`src/rtl/pps_stream_if.sv`:
```
// pps_stream_if: handshake bundle for the streaming prefix-sum sequencer.
//   input side : in_valid / in_ready / in_data[N][IW] / in_last, plus clear
//   output side: out_valid / out_ready / out_psum[N][OW] / out_total / out_last / out_beat
// The master modport is the producer/consumer environment, the slave modport is pps_stream.
interface pps_stream_if #(
  parameter int NW = 5,
  parameter int IW = 4,
  parameter int OW = 6,
  parameter int BW = 8
);
  localparam int N = 1 << NW;

  logic                   in_valid;
  logic                   in_ready;
  logic [N-1:0][IW-1:0]   in_data;
  logic                   in_last;
  logic                   clear;
  logic                   out_valid;
  logic                   out_ready;
  logic [N-1:0][OW-1:0]   out_psum;
  logic [OW-1:0]          out_total;
  logic                   out_last;
  logic [BW-1:0]          out_beat;

  modport master (
    output in_valid, in_data, in_last, clear, out_ready,
    input  in_ready, out_valid, out_psum, out_total, out_last, out_beat
  );

  modport slave (
    input  in_valid, in_data, in_last, clear, out_ready,
    output in_ready, out_valid, out_psum, out_total, out_last, out_beat
  );
endinterface

```
`src/rtl/pps_stream.sv`:
```
// pps_stream: two-stage valid/ready wrapper around a parallel prefix sum.
// A beat is registered in stage 1, its lane-wise inclusive prefix sum is formed
// combinationally, and stage 2 registers that sum plus a running segment carry so
// prefix sums continue across the beats of a segment (all arithmetic mod 2^OW).
// Ports:
//   clk  - clock, rising edge
//   rst  - asynchronous active-high reset
//   bus  - pps_stream_if.slave (input beat, clear, output beat handshakes)
module pps_stream #(
  parameter int NW = 5,
  parameter int IW = 4,
  parameter int OW = 6,
  parameter int BW = 8
) (
  input  logic           clk,
  input  logic           rst,
  pps_stream_if.slave    bus
);
  localparam int N = 1 << NW;

  typedef logic [N-1:0][IW-1:0] lanes_in_t;
  typedef logic [N-1:0][OW-1:0] lanes_out_t;

  // Wrapping unsigned add; overflow is silently discarded.
  function automatic logic [OW-1:0] add_wrap(input logic [OW-1:0] a, input logic [OW-1:0] b);
    return a + b;
  endfunction

  // Hillis-Steele inclusive scan. Walking k downward lets each level update in
  // place, because lane k only reads lower lanes not yet touched this level.
  function automatic lanes_out_t prefix_sum(input lanes_in_t d);
    lanes_out_t acc;
    for (int k = 0; k < N; k++) acc[k] = OW'(d[k]);
    for (int s = 0; s < NW; s++) begin
      for (int k = N - 1; k >= 0; k--) begin
        if (k >= (1 << s)) acc[k] = add_wrap(acc[k], acc[k - (1 << s)]);
      end
    end
    return acc;
  endfunction

  logic          vld_p1, last_p1;
  lanes_in_t     data_p1;
  lanes_out_t    pps_p1;
  logic          vld_p2, last_p2;
  lanes_out_t    psum_p2;
  logic [OW-1:0] total_p2;
  logic [BW-1:0] beat_p2;
  logic [OW-1:0] carry, carry_used;
  logic [BW-1:0] beat, beat_used;
  logic          s1_load, s2_load, in_ready;

  always_comb begin
    s2_load    = vld_p1 && (!vld_p2 || bus.out_ready);
    in_ready   = !vld_p1 || s2_load;
    s1_load    = bus.in_valid && in_ready;
    carry_used = bus.clear ? '0 : carry;
    beat_used  = bus.clear ? '0 : beat;
    pps_p1     = prefix_sum(data_p1);
  end

  // ---- stage 1: input register ----
  always_ff @(posedge clk or posedge rst) begin
    if (rst) begin
      vld_p1 <= 1'b0;
    end else if (s1_load) begin
      vld_p1 <= 1'b1;
    end else if (s2_load) begin
      vld_p1 <= 1'b0;
    end
  end

  always_ff @(posedge clk) begin
    if (s1_load) begin
      data_p1 <= bus.in_data;
      last_p1 <= bus.in_last;
    end
  end

  // ---- stage 2: carried prefix sum, output register ----
  always_ff @(posedge clk or posedge rst) begin
    if (rst) begin
      vld_p2   <= 1'b0;
      psum_p2  <= '0;
      total_p2 <= '0;
      last_p2  <= 1'b0;
      beat_p2  <= '0;
    end else if (s2_load) begin
      vld_p2 <= 1'b1;
      for (int k = 0; k < N; k++) psum_p2[k] <= add_wrap(pps_p1[k], carry_used);
      total_p2 <= add_wrap(pps_p1[N-1], carry_used);
      last_p2  <= last_p1;
      beat_p2  <= beat_used;
    end else if (bus.out_ready) begin
      vld_p2 <= 1'b0;
    end
  end

  // Segment carry and beat index advance only when a beat enters stage 2, so a
  // clear affects the next beat loaded, never data already in flight.
  always_ff @(posedge clk or posedge rst) begin
    if (rst) begin
      carry <= '0;
      beat  <= '0;
    end else if (s2_load) begin
      carry <= last_p1 ? '0 : add_wrap(carry_used, pps_p1[N-1]);
      beat  <= last_p1 ? '0 : beat_used + 1'b1;
    end else if (bus.clear) begin
      carry <= '0;
      beat  <= '0;
    end
  end

  assign bus.in_ready  = in_ready;
  assign bus.out_valid = vld_p2;
  assign bus.out_psum  = psum_p2;
  assign bus.out_total = total_p2;
  assign bus.out_last  = last_p2;
  assign bus.out_beat  = beat_p2;
endmodule

```
`src/flat_wrapper.sv`:
```
// flat-port wrapper written by rule: the top's interface ports become plain ports
module pps_stream_flat 
#(
  parameter int NW = 5,
  parameter int IW = 4,
  parameter int OW = 6,
  parameter int BW = 8
)
  (clk, rst, bus_in_valid, bus_in_data, bus_in_last, bus_clear, bus_out_ready, bus_in_ready, bus_out_valid, bus_out_psum, bus_out_total, bus_out_last, bus_out_beat);
  pps_stream_if #(.NW(NW), .IW(IW), .OW(OW), .BW(BW)) bus_i ();
  input  logic clk;
  input  logic rst;
  input wire logic [$bits(bus_i.in_valid)-1:0] bus_in_valid;
  input wire logic [$bits(bus_i.in_data)-1:0] bus_in_data;
  input wire logic [$bits(bus_i.in_last)-1:0] bus_in_last;
  input wire logic [$bits(bus_i.clear)-1:0] bus_clear;
  input wire logic [$bits(bus_i.out_ready)-1:0] bus_out_ready;
  output wire logic [$bits(bus_i.in_ready)-1:0] bus_in_ready;
  output wire logic [$bits(bus_i.out_valid)-1:0] bus_out_valid;
  output wire logic [$bits(bus_i.out_psum)-1:0] bus_out_psum;
  output wire logic [$bits(bus_i.out_total)-1:0] bus_out_total;
  output wire logic [$bits(bus_i.out_last)-1:0] bus_out_last;
  output wire logic [$bits(bus_i.out_beat)-1:0] bus_out_beat;
  assign bus_i.in_valid = bus_in_valid;
  assign bus_i.in_data = bus_in_data;
  assign bus_i.in_last = bus_in_last;
  assign bus_i.clear = bus_clear;
  assign bus_i.out_ready = bus_out_ready;
  assign bus_in_ready = bus_i.in_ready;
  assign bus_out_valid = bus_i.out_valid;
  assign bus_out_psum = bus_i.out_psum;
  assign bus_out_total = bus_i.out_total;
  assign bus_out_last = bus_i.out_last;
  assign bus_out_beat = bus_i.out_beat;
  pps_stream #(.NW(NW), .IW(IW), .OW(OW), .BW(BW)) u_core (.clk(clk), .rst(rst), .bus(bus_i));
endmodule
```
`config.mk`:
```
export PLATFORM = ihp-sg13g2
export DESIGN_NAME = pps_stream_flat
export DESIGN_NICKNAME = d
export VERILOG_FILES = /design/src/rtl/pps_stream_if.sv /design/src/rtl/pps_stream.sv /design/src/flat_wrapper.sv
export SDC_FILE = /design/constraint.sdc
export NUM_CORES = 2
export LEC_CHECK = 0
export BUFFER_PORTS_ARGS = -buffer_cell sg13g2_buf_2
export CORE_UTILIZATION = 40
export CTS_CLUSTER_DIAMETER = 60
export DETAILED_ROUTE_END_ITERATION = 8
export REMOVE_ABC_BUFFERS = 1
export SYNTH_ARGS = -nofsm -noshare
export SYNTH_HDL_FRONTEND = slang
export SYNTH_SLANG_ARGS = --single-unit
```
`constraint.sdc`:
```
create_clock -name clk -period 5.4 [get_ports clk]
set_input_delay 0.81 -clock clk [delete_from_list [all_inputs] [get_ports clk]]
set_output_delay 0.81 -clock clk [all_outputs]
set_load 0.005 [all_outputs]
```
==> results.py <==
metrics = {
    "cells_and_area": {
        "fillers": 11750,
        "n_antenna_cell": 0,
        "drive_above_1_share_pct": 7.621,
        "fin_cells": 6115,
        "fin_nets": 6220,
        "area_delta_synth_final_pct": 4.883,
    },
    "sta": {
        "worst_slew_pin_slew_ns": 0.7197,
        "finalHoldViolCount": 0,
        "fin_tns_setup_ns": 0,
        "fin_skew_ns": 0.01622,
        "finalMaxSlewViolations": 0,
        "setup_viol": 0,
        "clock.fmax_ghz": 0.2132,
        "grt_setup_unrepaired": "false",
        "drv_fanout": 0,
        "slew_headroom_pct": 71.30,
        "finalCritPeriodShare_pct": 86.85,
        "timing.hold.ws_ns": 0.2782,
        "min_period_ns": 4.690,
    },
    "worst_setup_path": {
        "cp_slowest_stage_delay_ns": 0.50,
        "cp_slowest_cell": "a221oi_1",
        "reg2reg_depth": 20,
        "path_depth": 20,
        "path_cells": "buf_1, xnor2_1, a21o_1, a221oi_1, a21oi_1, nor2_1, xnor2_1, xnor2_1, xor2_1, a22oi_1, a21o_1, xnor2_1, xnor2_1, xnor2_1, nor2b_2, and2_1, a221oi_1, nor3_2, xnor2_1, o21ai_1",
        "critPathKind": "reg2reg",
        "cp.buffers_inverters": 1,
        "crit_path_frequent_cell": "xnor2_1",
        "critPathTopFamily": "XOR/XNOR gates",
        "start_kind": "flip-flop",
        "crit_path_end_kind": "flip-flop",
        "crit_path_max_fanout": 8,
        "cp.required_ns": 5.58,
        "critical_path_arrival_ns": 4.87,
    },
    "floorplanning": {
        "coreArea_sq_um": 187400,
        "initial_utilization_pct": 40.45,
        "io_pins": 343,
        "rows": 114,
        "taps": 0,
        "die_y_microns": 470.3,
        "design.die.area_sq_um": 221200,
        "die_w_microns": 470.3,
    },
    "yosys": {
        "syn-cell-area_sq_um": 75800,
        "yosys.area.top_type": "dfrbpq_1",
        "synth.yosys.seq_area_share_pct": 22.36,
        "synth_cells": 5945,
        "yosys_register_bits": 346,
        "synth.distinct_cells": 39,
        "synth.avg_cell_area_sq_um": 12.75,
        "synth.top_cell.area_share_pct": 22.36,
        "dominantRegCellSynth": "dfrbpq_1",
        "ys_top_cells_by_area": "dfrbpq_1, xnor2_1, o21ai_1",
        "ys_warn_count": 1,
    },
    "clock_network": {
        "ctsHoldBuffers": 0,
        "htreeDepth": 3,
        "clockBufferDepth": 3,
        "cts_tree": "done",
        "numCtsBuffers": 65,
        "post-cts-setup-buffer-count": 0,
        "cts_resized": 0,
        "cts.sinks": 346,
        "clock-root-buffer": "buf_16",
        "clk_latency_ns": 0.31,
        "clkTransAtPathRegs_ns": 0.03,
    },
    "worst_hold_path": {
        "hold_depth": 2,
        "hp-class": "reg2reg",
    },
    "route": {
        "via_count": 39330,
        "wirelength_microns": 202000,
        "wire_per_inst_microns": 33.04,
        "wl_metal3_microns": 90660,
        "postRouteAntennaNets": 0,
        "viasPerCell": 6.431,
        "routedLengthmetal2_microns": 98010,
        "drt_first_pass_iters": 5,
        "route.detailed.drc": 0,
        "dr.first_iter.drc_count": 2748,
        "route.metal4.wl_microns": 12590,
    },
    "placement": {
        "portBuffers": 342,
        "dpl.cell_count": 6019,
        "hpwl_microns": 174000,
        "place_congestion": 0.5461,
    },
    "global_routing": {
        "grt_pass1_vias": 36810,
        "grt_max_degree": 9,
        "antenna_found_initial": 0,
        "track_usage_pct": 11.45,
        "grt_pass1_wl_microns": 288000,
        "overflow": 0,
    },
    "job": {
        "maxCapViolations": 0,
    },
    "run_status": {
        "status": "finished, final reports clean",
    },
}
==> per-stage QoR <==
step                      worst slack (ns)  cell area, sq um  util [%]
after global placement              0.9310             75990     40.55
final                               0.7104             79510     42.43
after CTS                           0.8210             79510     42.43
after detailed placement            0.8237             75990     40.55
after global routing                0.3874             79510     42.43
after floorplan                     -1.826             70740         -
==> final timing paths <==
kind / endpoint / slack (ns) / start
max: u_core.bus.out_psum[173]$_DFFE_PP0P_ / 0.71 / u_core.data_p1[16]$_DFFE_PP_
min: u_core.bus.out_psum[3]$_DFFE_PP0P_ / 0.28 / u_core.bus.out_psum[3]$_DFFE_PP0P_
max reg2reg: u_core.bus.out_psum[173]$_DFFE_PP0P_ / 0.71 / u_core.data_p1[16]$_DFFE_PP_
min reg2reg: u_core.bus.out_psum[3]$_DFFE_PP0P_ / 0.28 / u_core.bus.out_psum[3]$_DFFE_PP0P_
max in group asynchronous: u_core.bus.out_psum[176]$_DFFE_PP0P_ / 3.37 / rst
min in group asynchronous: u_core.bus.out_psum[178]$_DFFE_PP0P_ / 1.17 / rst
==> logic make-up after synthesis <==
family	count (synthesis)	synth area share [%]
simple gates	1897	20.41
mux	173	4.141
flops	346	22.36
other cells	1	0.009575
xor+xnor	1443	27.63
compound gates	1277	16.68
buf+inv	808	8.763
==> per-layer routing <==
layer / share of wire, % / vias to the layer above / global-route usage [%]
Metal5: 0.38 / - / 0.1225
Metal4: 6.2 / 31 / 0.7577
Metal3: 45 / 1467 / 18.63
Metal2: 49 / 18100 / 27.06
Metal1: - / 19730 / -
==> cells in the mapped netlist (all sizes together) (89+ instances only) <==
cell type	n
o21ai	620
dfrbpq	346
buf	689
or2	93
a22oi	100
and2	103
a21o	138
xnor2	1125
inv	119
nand2	653
nor2	574
mux2	173
nand2b	101
nor3	89
a21oi	355
xor2	318
==> area by class of cell <==
type	count	area, sq um	share of cell area, %
multi-input cells	4790	52200	65.66
tie cells	129	936.2	1.178
repair buffers	635	5256	6.611
inverters	119	647.7	0.8147
clock buffers	74	3335	4.195
flip-flops and latches	346	16950	21.32
clock inverters	22	176.0	0.2214
==> cell usage in the layout (no fill, tap or decap), drive strengths merged, types with 82 or more instances in the layout <==
cell type  Yosys  final
a21o         138    138
a21oi        355    355
a22oi        100    100
and2         103    103
buf          689    709
dfrbpq       346    346
inv          119    141
mux2         173    173
nand2        653    653
nand2b       101    101
nand3         82     82
nor2         574    574
nor3          89     89
o21ai        620    620
or2           93     93
tiehi          1    129
xnor2       1125   1125
xor2         318    318
==> worst min-delay path: cells and delay by family (launching register included) <==
kind	cells	cell delay [ns]
and+or+nand+nor	1	0.03
AOI/OAI and AO/OA	1	0.04
DFF	1	0.17
==> sequential cells by signal (all words and copies together) (netlist names) <==
register,flops
u_core.bus.out_valid,1
u_core.beat,8
u_core.bus.out_beat,8
u_core.bus.out_last,1
u_core.data_p1,128
u_core.carry,6
u_core.vld_p1,1
u_core.last_p1,1
u_core.bus.out_psum,192
Power is left out: the tool's default activity adds up to more than one toggle a clock period on the data nets, which glitch-free logic cannot reach.
